<file path="src/rtl/pipe_pkg.sv">
// Shared pipeline definitions: control-bundle layout, stage payload widths and
// the occupancy encoding used by the inter-stage registers.
package pipe_pkg;

  localparam int XLEN     = 32;
  localparam int OPCODE_W = 7;
  localparam int CTRL_W   = 10;

  // Payload widths of the four inter-stage registers
  localparam int IFID_DATA_W  = 2 * XLEN;             // pc, instruction
  localparam int IDEX_DATA_W  = 4 * XLEN + XLEN;      // pc, rs1, rs2, imm, reg ids
  localparam int EXMEM_DATA_W = 3 * XLEN;             // alu result, store data, reg ids
  localparam int MEMWB_DATA_W = 3 * XLEN;             // load data, alu result, reg ids

  // Control bundle bit positions
  localparam int CTL_MEMTOREG = 0;
  localparam int CTL_MEMREAD  = 1;
  localparam int CTL_MEMWRITE = 2;
  localparam int CTL_REGWRITE = 3;
  localparam int CTL_BRANCH   = 4;
  localparam int CTL_ALUSRC   = 5;
  localparam int CTL_ALUOP_LO = 6;
  localparam int CTL_ALUOP_HI = 7;

  // Number of entries held by a stage register
  typedef enum logic [1:0] {
    OCC_EMPTY = 2'd0,
    OCC_ONE   = 2'd1,
    OCC_FULL  = 2'd2
  } occ_e;

  // True when a control bundle would update architectural state downstream
  function automatic logic ctrl_has_side_effect(input logic [CTRL_W-1:0] ctrl);
    return ctrl[CTL_MEMWRITE] | ctrl[CTL_REGWRITE];
  endfunction

endpackage

</file>
<file path="src/rtl/pipe_slot.sv">
// One storage entry of a pipeline stage register: valid flag, payload and
// control bundle. Clearing an entry zeroes its control so a bubble can never
// trigger a write; the payload is left untouched on clear.
module pipe_slot
  import pipe_pkg::*;
#(
  parameter int DATA_W = 8,
  parameter int CTRL_W = pipe_pkg::CTRL_W
) (
  input  logic              clk,
  input  logic              rst,
  input  logic              load,
  input  logic              clear,
  input  logic [DATA_W-1:0] d_data,
  input  logic [CTRL_W-1:0] d_ctrl,
  output logic              valid,
  output logic [DATA_W-1:0] data,
  output logic [CTRL_W-1:0] ctrl
);

  logic              valid_r;
  logic [DATA_W-1:0] data_r;
  logic [CTRL_W-1:0] ctrl_r;

  // Entry storage: clear wins over load, otherwise hold
  always_ff @(posedge clk or negedge rst) begin
    if (!rst) begin
      valid_r <= 1'b0;
      data_r  <= {DATA_W{1'b0}};
      ctrl_r  <= {CTRL_W{1'b0}};
    end else if (clear) begin
      valid_r <= 1'b0;
      ctrl_r  <= {CTRL_W{1'b0}};
    end else if (load) begin
      valid_r <= 1'b1;
      data_r  <= d_data;
      ctrl_r  <= d_ctrl;
    end else begin
      valid_r <= valid_r;
      data_r  <= data_r;
      ctrl_r  <= ctrl_r;
    end
  end

  assign valid = valid_r;
  assign data  = data_r;
  assign ctrl  = ctrl_r;

endmodule

</file>
<file path="src/rtl/pipe_stage_hs.sv">
// Generic valid/ready pipeline stage register. With SKID=1 a second entry
// absorbs the beat arriving during a stall so that in_ready comes straight
// from a flop; with SKID=0 a single entry is used and in_ready looks through
// to out_ready. Flush kills every held and incoming beat on the next edge.
module pipe_stage_hs
  import pipe_pkg::*;
#(
  parameter int DATA_W = IDEX_DATA_W,
  parameter int CTRL_W = pipe_pkg::CTRL_W,
  parameter bit SKID   = 1'b1
) (
  input  logic              clk,
  input  logic              rst,
  input  logic              flush,
  input  logic              in_valid,
  output logic              in_ready,
  input  logic [DATA_W-1:0] in_data,
  input  logic [CTRL_W-1:0] in_ctrl,
  output logic              out_valid,
  input  logic              out_ready,
  output logic [DATA_W-1:0] out_data,
  output logic [CTRL_W-1:0] out_ctrl,
  output logic [1:0]        occ
);

  logic              acc_s;
  logic              pop_s;
  logic              main_valid_s;
  logic [DATA_W-1:0] main_data_s;
  logic [CTRL_W-1:0] main_ctrl_s;
  logic              main_load_s;
  logic              main_clear_s;
  occ_e              occ_r;
  occ_e              occ_next_s;

  assign acc_s = in_valid & in_ready;
  assign pop_s = main_valid_s & out_ready;

  generate
    if (SKID) begin : g_skid
      logic              skid_valid_s;
      logic [DATA_W-1:0] skid_data_s;
      logic [CTRL_W-1:0] skid_ctrl_s;
      logic              skid_load_s;
      logic              skid_clear_s;
      logic [DATA_W-1:0] main_src_data_s;
      logic [CTRL_W-1:0] main_src_ctrl_s;

      // A held skid beat is always the older one, so it refills main first
      assign in_ready        = ~skid_valid_s;
      assign main_src_data_s = skid_valid_s ? skid_data_s : in_data;
      assign main_src_ctrl_s = skid_valid_s ? skid_ctrl_s : in_ctrl;

      // Slot load/clear decisions and next occupancy for the two-entry stage
      always_comb begin
        main_load_s  = 1'b0;
        main_clear_s = 1'b0;
        skid_load_s  = 1'b0;
        skid_clear_s = 1'b0;
        occ_next_s   = occ_r;
        if (flush) begin
          main_clear_s = 1'b1;
          skid_clear_s = 1'b1;
          occ_next_s   = OCC_EMPTY;
        end else begin
          case (occ_r)
            OCC_EMPTY: begin
              if (acc_s) begin
                main_load_s = 1'b1;
                occ_next_s  = OCC_ONE;
              end else begin
                occ_next_s  = OCC_EMPTY;
              end
            end
            OCC_ONE: begin
              if (pop_s && acc_s) begin
                main_load_s  = 1'b1;
                occ_next_s   = OCC_ONE;
              end else if (pop_s) begin
                main_clear_s = 1'b1;
                occ_next_s   = OCC_EMPTY;
              end else if (acc_s) begin
                skid_load_s  = 1'b1;
                occ_next_s   = OCC_FULL;
              end else begin
                occ_next_s   = OCC_ONE;
              end
            end
            OCC_FULL: begin
              if (pop_s) begin
                main_load_s  = 1'b1;
                skid_clear_s = 1'b1;
                occ_next_s   = OCC_ONE;
              end else begin
                occ_next_s   = OCC_FULL;
              end
            end
            default: begin
              main_clear_s = 1'b1;
              skid_clear_s = 1'b1;
              occ_next_s   = OCC_EMPTY;
            end
          endcase
        end
      end

      pipe_slot #(.DATA_W(DATA_W), .CTRL_W(CTRL_W)) u_main (
        .clk    (clk),
        .rst    (rst),
        .load   (main_load_s),
        .clear  (main_clear_s),
        .d_data (main_src_data_s),
        .d_ctrl (main_src_ctrl_s),
        .valid  (main_valid_s),
        .data   (main_data_s),
        .ctrl   (main_ctrl_s)
      );

      pipe_slot #(.DATA_W(DATA_W), .CTRL_W(CTRL_W)) u_skid (
        .clk    (clk),
        .rst    (rst),
        .load   (skid_load_s),
        .clear  (skid_clear_s),
        .d_data (in_data),
        .d_ctrl (in_ctrl),
        .valid  (skid_valid_s),
        .data   (skid_data_s),
        .ctrl   (skid_ctrl_s)
      );
    end else begin : g_single
      // A full entry can still accept when it is being drained this cycle
      assign in_ready = ~main_valid_s | out_ready;

      // Slot load/clear decisions and next occupancy for the single-entry stage
      always_comb begin
        main_load_s  = 1'b0;
        main_clear_s = 1'b0;
        occ_next_s   = occ_r;
        if (flush) begin
          main_clear_s = 1'b1;
          occ_next_s   = OCC_EMPTY;
        end else if (acc_s) begin
          main_load_s  = 1'b1;
          occ_next_s   = OCC_ONE;
        end else if (pop_s) begin
          main_clear_s = 1'b1;
          occ_next_s   = OCC_EMPTY;
        end else begin
          occ_next_s   = occ_r;
        end
      end

      pipe_slot #(.DATA_W(DATA_W), .CTRL_W(CTRL_W)) u_main (
        .clk    (clk),
        .rst    (rst),
        .load   (main_load_s),
        .clear  (main_clear_s),
        .d_data (in_data),
        .d_ctrl (in_ctrl),
        .valid  (main_valid_s),
        .data   (main_data_s),
        .ctrl   (main_ctrl_s)
      );
    end
  endgenerate

  // Occupancy state, mirrors the number of valid slots
  always_ff @(posedge clk or negedge rst) begin
    if (!rst) begin
      occ_r <= OCC_EMPTY;
    end else begin
      occ_r <= occ_next_s;
    end
  end

  assign out_valid = main_valid_s;
  assign out_data  = main_data_s;
  assign out_ctrl  = main_ctrl_s;
  assign occ       = occ_r;

endmodule

</file>
<file path="config.mk">
export PLATFORM = ihp-sg13g2
export DESIGN_NAME = pipe_stage_hs
export DESIGN_NICKNAME = d
export VERILOG_FILES = /design/src/rtl/pipe_pkg.sv /design/src/rtl/pipe_slot.sv /design/src/rtl/pipe_stage_hs.sv
export SDC_FILE = /design/constraint.sdc
export NUM_CORES = 1
export LEC_CHECK = 0
export ABC_AREA = 1
export ABC_CLOCK_PERIOD_IN_PS = 1950
export BUFFER_PORTS_ARGS = -buffer_cell sg13g2_buf_2
export CAP_MARGIN = 20
export CELL_PAD_IN_SITES_DETAIL_PLACEMENT = 1
export CELL_PAD_IN_SITES_GLOBAL_PLACEMENT = 1
export CORE_MARGIN = 22
export CORE_UTILIZATION = 35
export DETAILED_ROUTE_END_ITERATION = 7
export PLACE_DENSITY_LB_ADDON = 0.3
export SLEW_MARGIN = 25
export SYNTH_ARGS = -nofsm -noshare
export SYNTH_HDL_FRONTEND = slang
export SYNTH_HIERARCHICAL = 1
export SYNTH_SLANG_ARGS = --single-unit
</file>
<file path="constraint.sdc">
create_clock -name clk -period 1.95 [get_ports clk]
set_clock_uncertainty 0.2 [all_clocks]
set_input_delay 0.2925 -clock clk [delete_from_list [all_inputs] [get_ports clk]]
set_output_delay 0.2925 -clock clk [all_outputs]
set_load 0.02 [all_outputs]
</file>
==> results of run 1 <==
cell families (layout without fill, tap and decap cells):
logic type	count (synthesis)	count (layout)
compound gates	9	9
buf+inv	138	866
flops	344	344
mux	170	170
simple gates	1038	1038
worst min-delay path: stages:
cell and delay, ps:
buf_2 70, nand3_1 50, nand2_1 60
Yosys cell counts, drive strengths merged:
library cell  number
nand2            688
nand3            342
mux2             170
nand2b             1
nor2               7
o21ai              4
a21oi              5
inv                9
buf              129
dfrbpq           344
stage by stage:
step | cell area, um2 | utilization [%] | setup WS [ps]
global placement | 33870 | 39.55 | 79.82
detailed placement | 33880 | 39.56 | 52.44
finish | 39280 | 45.86 | 108.2
floorplan | 30350 | - | 540.2
global route | 39280 | 45.86 | 3.929
CTS | 39210 | 45.78 | 11.51
power by group through the flow:
stage               combinational (W)  clock, W  sequential, W
floorplan                     0.00136         0         0.0133
global placement              0.00323         0         0.0130
detailed placement            0.00333         0         0.0131
CTS                           0.00355   0.00651         0.0130
global route                  0.00389   0.00674         0.0132
finish                        0.00351   0.00642         0.0130
path summary, 6_finish.rpt:
check / from / to / slack (ps) / cells after the start
worst max-delay path: flush / g_skid.u_main/data[71] / 110 / 10
worst min-delay path: in_data[9] / g_skid.u_skid/data[9] / 40 / 3
worst max register to register: occ[0] / g_skid.u_main/data[143] / 160 / 10
worst min register to register: g_skid.u_skid/data[128] / g_skid.u_skid/data[128] / 80 / 2
max in group asynchronous: rst / g_skid.u_skid/data[22] / 830 / 3
min in group asynchronous: rst / g_skid.u_main/data[111] / 260 / 2
sequential cells by signal, summed over array words and instances (netlist names):
register             flops
g_skid.u_main/valid      1
g_skid.u_skid/data     160
g_skid.u_skid/valid      1
g_skid.u_main/data     160
g_skid.u_skid/ctrl      10
occ                      2
g_skid.u_main/ctrl      10
cell type report:
type | instances | area [um2]
Clock buffer | 57 | 2586
Multi-Input combinational cell | 1217 | 11350
Fill cell | 5720 | 46360
Inverter | 9 | 61.69
Sequential cell | 344 | 16850
Timing Repair Buffer | 800 | 8432
layer usage:
| layer | vias to the layer above | global-route usage, % | part of all wire [%] |
|---|---|---|---|
| Metal1 | 7354 | - | - |
| Metal2 | 6618 | 20.24 | 51 |
| Metal3 | 129 | 14.99 | 48 |
| Metal4 | 2 | 0.04415 | 0.85 |
| Metal5 | - | 0 | 0.023 |
what timing repair did:
item | CTS | global route
endpoints found under the setup margin | 0 | 104
setup buffers | 0 | 2
resized for setup | 0 | 9
hold buffers | 168 | 1
endpoints found under the hold margin | 168 | 1
==> flow_metrics.tcl, run 1 <==
set metrics [dict create \
    slew_viol_final 0 \
    dp_hpwl_um 61440 \
    vias 14100 \
    synth_comb_area_leader "simple AND/OR/NAND/NOR gates" \
    gp_congestion 0.5727 \
    power_frac_comb_pct 15.3 \
    areaGrowthSynthToFinish_pct 29.42 \
    groute.usage.overall_pct 8.697 \
    clock_power_share_pct 28.0 \
    ir_drop_uv 28340 \
    antenna_found_initial 0 \
    route.metal3.wl_um 37050 \
    drtIter0Drc 577 \
    hold_violations 0 \
    max_slew_margin_pct 89.16 \
    power.density_nw_per_um2 583.7 \
    cts_buffers 52 \
    timing_worst_setup_path_type "input port to flop" \
    path_buf_inv 6 \
    synth_xor_area_share_pct 0 \
    synthesis.instances 1699 \
    drv_fanout 0 \
    setup_tns_ps 0 \
    setup-violations-final 0 \
    grt_pass1_wl_um 117300 \
    yosys_warnings 5 \
    drive_above_1_share_pct 20.40 \
    crit_top_cell "buf_1" \
    grt_max_degree 9 \
    synthesis.area_um2 30350 \
    wl_metal4_um 658 \
    cp_slowest_cell "dlygate4sd3_1" \
    fp.dieH_um 338.5 \
    synth_area_leaders "dfrbpq_1 56%, nand2_1 16%, nand3_1 10%, mux2_1 10%, buf_8 2.4%" \
    dr.pass1.iters 4 \
    crit_fanout 8 \
    clock.fmax_mhz 542.9 \
    ys_ff_latch 344 \
    root_buffer "buf_16" \
    io_pins 349 \
    rsz0062_at_grt "false" \
    clkTransAtPathRegs_ps 30 \
    cts_tree "done" \
    yosysUniqueCellTypes 18 \
    synth_compound_area_share_pct 0.2690 \
    final_common_cell "nand2_1" \
    synth-simple-area-share_pct 26.96 \
    die_w_um 338.5 \
    fin_cells 2427 \
    switchingPower_w 0.004877 \
    outcome "completed" \
    min_period_over_period_pct 94.45 \
    p_seq_share_pct 56.7 \
    clk_latency_ps 280 \
    wl_metal2_um 39950 \
    yosysSeqAreaShare_pct 55.53 \
    grt_overflow 0 \
    hold_slack_ps 35.43 \
    initial_utilization_pct 35.44 \
    cp_cell_sequence "dlygate4sd3_1, buf_2, a21oi_1, o21ai_1, inv_4, buf_1, buf_1, buf_1, nand3_1, nand2_1" \
    ctsLongestPathBuffers 3 \
    nWellTaps 0 \
    syn-num-nets 1874 \
    io_buffers 348 \
    hold_class "input port to flop" \
    power.share.switching_pct 21.27 \
    placed_cells 2199 \
    synth.area.mux_share_pct 10.16 \
    synth_top_cell_by_area "dfrbpq_1" \
    n_antenna_cell 0 \
    worstPathArrival_ps 1800 \
    critPathTopFamily "buffers and inverters" \
    internal-power_w 0.01805 \
    finalCriticalPeriod_ps 1842 \
    endpoint_kind "flop" \
    viasPerCell 5.811 \
    dieArea_um2 114600 \
    coreArea_um2 85640 \
    required_ps 1910 \
    synth_top_area_share_pct 55.53 \
    ant_nets 0 \
    power_w 0.02293 \
    slowest_delay_ps 380 \
    final_nets 2599 \
    p_leak_nw 2980 \
    grt_pass1_vias 15850 \
    avgRoutedWirePerCell_um 32.01 \
    cp-start-kind "input port" \
    wl_um 77680 \
    drc 0 \
    worst_pin_slew_ps 271.8 \
    maxCapViolations 0 \
    layout_common_cells "685 x nand2_1, 400 x buf_2, 344 x dfrbpq_1" \
    htreeDepth 3 \
    syn_area_per_cell_um2 17.86 \
    row_count 77 \
    clock_sinks 344 \
]
(Power assumes the default switching activity.)
==> run 2: changes to the inputs <==
- ABC_CLOCK_PERIOD_IN_PS: 1950 -> not set
- CORE_UTILIZATION: 35 -> 45
==> run 2 against run 1 <==
Net effect:
- register-to-register slack worse by 30 ps
- via count is 4.2% higher
- cell count is 0.49% higher
- power is 1.3% lower
- non-clock buffer count is 12 higher
- final area is 0.70% lower
- sequential power hardly changed
- hold slack better by 32 ps
- critical endpoint is now g_skid.u_main/data[66]
- largest power group unchanged
- highest routed layer is now Metal4
==> flow_metrics.tcl, run 2 (synthesis results as in run 1) <==
set metrics [dict create \
    outcome "completed" \
    final_nets 2611 \
    io_pins 349 \
    clock.fmax_mhz 526.1 \
    avgRoutedWirePerCell_um 33.39 \
    grt_max_degree 9 \
    timing_worst_setup_path_type "input port to flop" \
    power_w 0.02262 \
    wl_um 81440 \
    power.density_nw_per_um2 580.1 \
    cts_buffers 52 \
    worstPathArrival_ps 1900 \
    final_common_cell "nand2_1" \
    grt_pass1_vias 15600 \
    dp_hpwl_um 59700 \
    viasPerCell 6.025 \
    required_ps 1950 \
    regArea_um2 16850 \
    ant_nets 0 \
    ctsLongestPathBuffers 3 \
    rsz0062_at_grt "true" \
    setup-violations-final 0 \
    finish.utilization_pct 58.54 \
    drtIter0Drc 716 \
    die_w_um 303.7 \
    initial_utilization_pct 45.55 \
    groute.usage.overall_pct 11.26 \
    root_buffer "buf_8" \
    clock_sinks 344 \
    io_buffers 348 \
    post_cts.repair.setup_buffers 0 \
    cp-start-kind "input port" \
    coreArea_um2 66620 \
    setup_tns_ps 0 \
    fp.dieH_um 303.7 \
    layout_common_cells "685 x nand2_1, 404 x buf_2, 343 x dfrbpq_1" \
    crit_fanout 8 \
    placed_cells 2211 \
    p_leak_nw 1787 \
    ir_drop_uv 12440 \
    gp_congestion 0.5780 \
    finalCriticalPeriod_ps 1901 \
    fin_cells 2439 \
    nWellTaps 0 \
    slew_viol_final 0 \
    grt_overflow 0 \
    drive_above_1_share_pct 19.93 \
    row_count 68 \
    dieArea_um2 92230 \
    vias 14700 \
    drc 0 \
    dr.pass1.iters 4 \
    fillCellCount 4224 \
    endpoint_kind "flop" \
    hold_violations 0 \
    hold_slack_ps 67.28 \
    n_antenna_cell 0 \
    clk_latency_ps 330 \
    cts_tree "done" \
    maxCapViolations 0 \
    htreeDepth 3 \
    areaGrowthSynthToFinish_pct 28.51 \
    min_period_over_period_pct 97.48 \
    grt_pass1_wl_um 121500 \
    antenna_found_initial 0 \
    max_slew_margin_pct 89.36 \
    hold_class "input port to flop" \
    worst_pin_slew_ps 266.9 \
    drv_fanout 0 \
    multi_input_comb_area_um2 11350 \
    clkTransAtPathRegs_ps 30 \
]
==> run 2: cell count changes in the layout (fill, tap and decap cells not counted), moves of 2 or more <==
cell	before	now
buf_1	203	224
buf_16	57	48
buf_2	400	404
buf_4	10	5
dlygate4sd3_1	169	171
==> run 2: final timing paths <==
check	from	endpoint	slack, ps	cells past startpoint
max reg2reg	g_skid.u_main/valid	g_skid.u_main/data[66]	130	10
max in group asynchronous	rst	g_skid.u_main/data[118]	860	4
max	flush	g_skid.u_main/data[66]	50	10
min in group asynchronous	rst	g_skid.u_skid/data[157]	210	2
min reg2reg	g_skid.u_skid/data[42]	g_skid.u_skid/data[42]	80	2
min	in_valid	occ[1]	70	5
==> run 2: report_power, final <==
part / total [W] / switching, W / internal [W]
Sequential: 0.0130 / 0.000775 / 0.0122
Clock: 0.00602 / 0.00212 / 0.00389
Combinational: 0.00359 / 0.00205 / 0.00154
Total: 0.0226 / 0.00495 / 0.0177
==> run 2: per-stage QoR <==
stage / setup slack [ps] / area (um2)
final: 49.11 / 39000
after global placement: 126.2 / 33780
after CTS: 28.91 / 38980
after detailed placement: 49.74 / 33790
after floorplan: 540.2 / 30350
after global routing: -16.28 / 39000
==> run 2: cell type report <==
| type | count | share of cell area, % |
|---|---|---|
| sequential | 344 | 43.21 |
| multi-input combinational | 1217 | 29.11 |
| timing repair buffer | 812 | 21.39 |
| clock buffer | 57 | 6.127 |
| inverter | 9 | 0.1582 |
==> run 2: worst max-delay path, cell delays in order <==
cell,delay [ps]
dlygate4sd3_1,400
buf_2,110
a21oi_1,120
o21ai_1,130
inv_4,70
buf_2,160
buf_1,220
buf_2,180
nand3_1,100
nand2_1,110
==> run 2: what timing repair did <==
item                                   in CTS  in global routing
hold buffers                              171                  0
resized for setup                           0                 13
setup endpoints to repair                   0                 56
endpoints found under the hold margin     172                  0
==> run 2: layer usage <==
metal	vias up	track usage, %	wire (um)	part of all wire (%)
Metal1	7378	-	-	-
Metal2	7113	29.31	45440	56
Metal3	204	16.87	34330	42
Metal4	0	0.1941	1666	2.0
Metal5	-	0	0	0
==> run 3: changes to the inputs <==
- CORE_UTILIZATION: 45 -> 48
- clock period: 1.95 -> 2.4 ns (I/O delays scaled with it)
==> run 3 against run 2 <==
Net effect:
- hold slack worse by 41 ps
- via count is 6.6% lower
- worst setup slack better by 270 ps
- cell count is 5.9% lower
- die area is 5.4% lower
- critical endpoint is now g_skid.u_skid/data[2]
- clock power is 19% lower
==> flow_metrics.tcl, run 3 (synthesis results as in run 1) <==
set metrics [dict create \
    drive_above_1_share_pct 19.08 \
    hold_class "input port to flop" \
    dr.pass1.iters 4 \
    initial_utilization_pct 48.46 \
    setup-violations-final 0 \
    io_pins 349 \
    drc 0 \
    n_antenna_cell 0 \
    clock_sinks 344 \
    worstHoldStart "in_data[92]" \
    internal-power_w 0.01423 \
    endpoint_kind "flop" \
    crit_fanout 8 \
    critPathTopFamily "buffers and inverters" \
    slew_viol_final 0 \
    die_w_um 295.5 \
    cts_buffers 52 \
    rr_endpoint "g_skid.u_main/data[86]" \
    r2r_start "g_skid.u_skid/valid" \
    power_frac_comb_pct 14.9 \
    layout_common_cells "685 x nand2_1, 361 x buf_2, 344 x dfrbpq_1" \
    drv_fanout 0 \
    hold_path_end "g_skid.u_skid/data[92]" \
    reg2reg_setup_slack_ps 380 \
    max_slew_margin_pct 85.05 \
    finalCriticalPeriod_ps 2086 \
    post_cts.repair.setup_buffers 0 \
    clock_power_share_pct 26.9 \
    clk_latency_ps 330 \
    p_seq_share_pct 58.2 \
    avgRoutedWirePerCell_um 32.11 \
    gp_congestion 0.5745 \
    ant_nets 0 \
    root_buffer "buf_8" \
    row_count 66 \
    drtIter0Drc 645 \
    final_common_cell "nand2_1" \
    maxCapViolations 0 \
    p_leak_nw 1645 \
    crit_top_cell "buf_1" \
    cp-start-kind "input port" \
    power_w 0.01809 \
    cp_slowest_cell "dlygate4sd3_1" \
    timing_worst_setup_path_type "input port to flop" \
    min_period_over_period_pct 86.91 \
    antenna_found_initial 0 \
    power.density_nw_per_um2 494.2 \
    slowest_delay_ps 370 \
    cp_cell_sequence "dlygate4sd3_1, buf_2, a21oi_1, o21ai_1, inv_4, buf_1, buf_1, buf_1, nand3_1, nand2_1" \
    hold_depth 3 \
    ctsLongestPathBuffers 3 \
    clock.fmax_mhz 479.4 \
    worst_pin_slew_ps 374.8 \
    areaGrowthSynthToFinish_pct 20.65 \
    io_buffers 348 \
    fillCellCount 4071 \
    dp_hpwl_um 58720 \
    hold_violations 0 \
    setup_tns_ps 0 \
    fp.dieH_um 295.5 \
    wl_metal4_um 1118 \
    clkTransAtPathRegs_ps 30 \
    final_nets 2467 \
    nWellTaps 0 \
    power.share.switching_pct 21.34 \
    grt_pass1_vias 15060 \
    worstPathArrival_ps 2090 \
    groute.usage.overall_pct 10.74 \
    wl_metal2_um 39330 \
    rsz0062_at_grt "false" \
    switchingPower_w 0.003861 \
    htreeDepth 3 \
    r2r_cells 8 \
    dieArea_um2 87290 \
    wl_um 73700 \
    path_buf_inv 6 \
    required_ps 2400 \
    ir_drop_uv 13710 \
    grt_overflow 0 \
    viasPerCell 5.980 \
    vias 13730 \
    grt_max_degree 9 \
    grt_pass1_wl_um 111200 \
    coreArea_um2 62630 \
    cts_tree "done" \
    outcome "completed" \
    route.metal3.wl_um 33250 \
]
## run 3: routing by layer
metal	global-route usage (%)	part of all wire, %
Metal2	26.17	53
Metal3	17.51	45
Metal4	0.1563	1.5
Metal5	0	0
## run 3: worst max-delay path by stage
stage,slack [ps],start,to,cells after the start
4_1_cts,330,flush,g_skid.u_skid/data[37],10
3_3_place_gp,430,in_valid,g_skid.u_skid/data[120],11
6_report,310,flush,g_skid.u_skid/data[2],10
3_5_place_dp,370,out_ready,g_skid.u_main/data[130],11
2_1_floorplan,920,out_ready,g_skid.u_main/data[100],11
5_1_grt,210,flush,g_skid.u_skid/data[7],10
## run 3: tightest hold or removal path: cells and delay by family
family	cells	cell delay, ps
and+or+nand+nor	2	90
buffers and inverters	1	60
## run 3: power by group through the flow
stage	Combinational (W)	Clock, W	Sequential, W
3_3_place_gp	0.00258	0	0.0105
4_1_cts	0.00273	0.00489	0.0105
3_5_place_dp	0.00268	0	0.0106
5_1_grt	0.00297	0.00508	0.0107
6_report	0.00269	0.00486	0.0105
2_1_floorplan	0.00110	0	0.0108
## run 3: what timing repair did
item	in CTS	in global routing
hold buffers	25	10
resized for setup	0	0
endpoints found under the hold margin	25	10
## run 3: layout make-up
| type | count | area, um2 | share of cell area (%) |
|---|---|---|---|
| repair buffers | 668 | 5966 | 16.29 |
| inverters | 9 | 61.69 | 0.1685 |
| flip-flops and latches | 344 | 16850 | 46.02 |
| clock buffers | 57 | 2390 | 6.526 |
| multi-input cells | 1217 | 11350 | 30.99 |
## run 3: stage by stage
| stage | hold WS (ps) | util, % | cells | worst slack, ps | instance area, um2 |
|---|---|---|---|---|---|
| 2_1_floorplan | 64.68 | - | 1699 | 922.7 | 30350 |
| 3_3_place_gp | 74.93 | 53.74 | 2203 | 434.6 | 33660 |
| 3_5_place_dp | 78.33 | 53.74 | 2203 | 366.1 | 33660 |
| 4_1_cts | 0.09892 | 58.20 | 2285 | 329.4 | 36450 |
| 5_1_grt | 1.523 | 58.47 | 2295 | 206.7 | 36620 |
| 6_report | 25.79 | 58.47 | 2295 | 314.2 | 36620 |
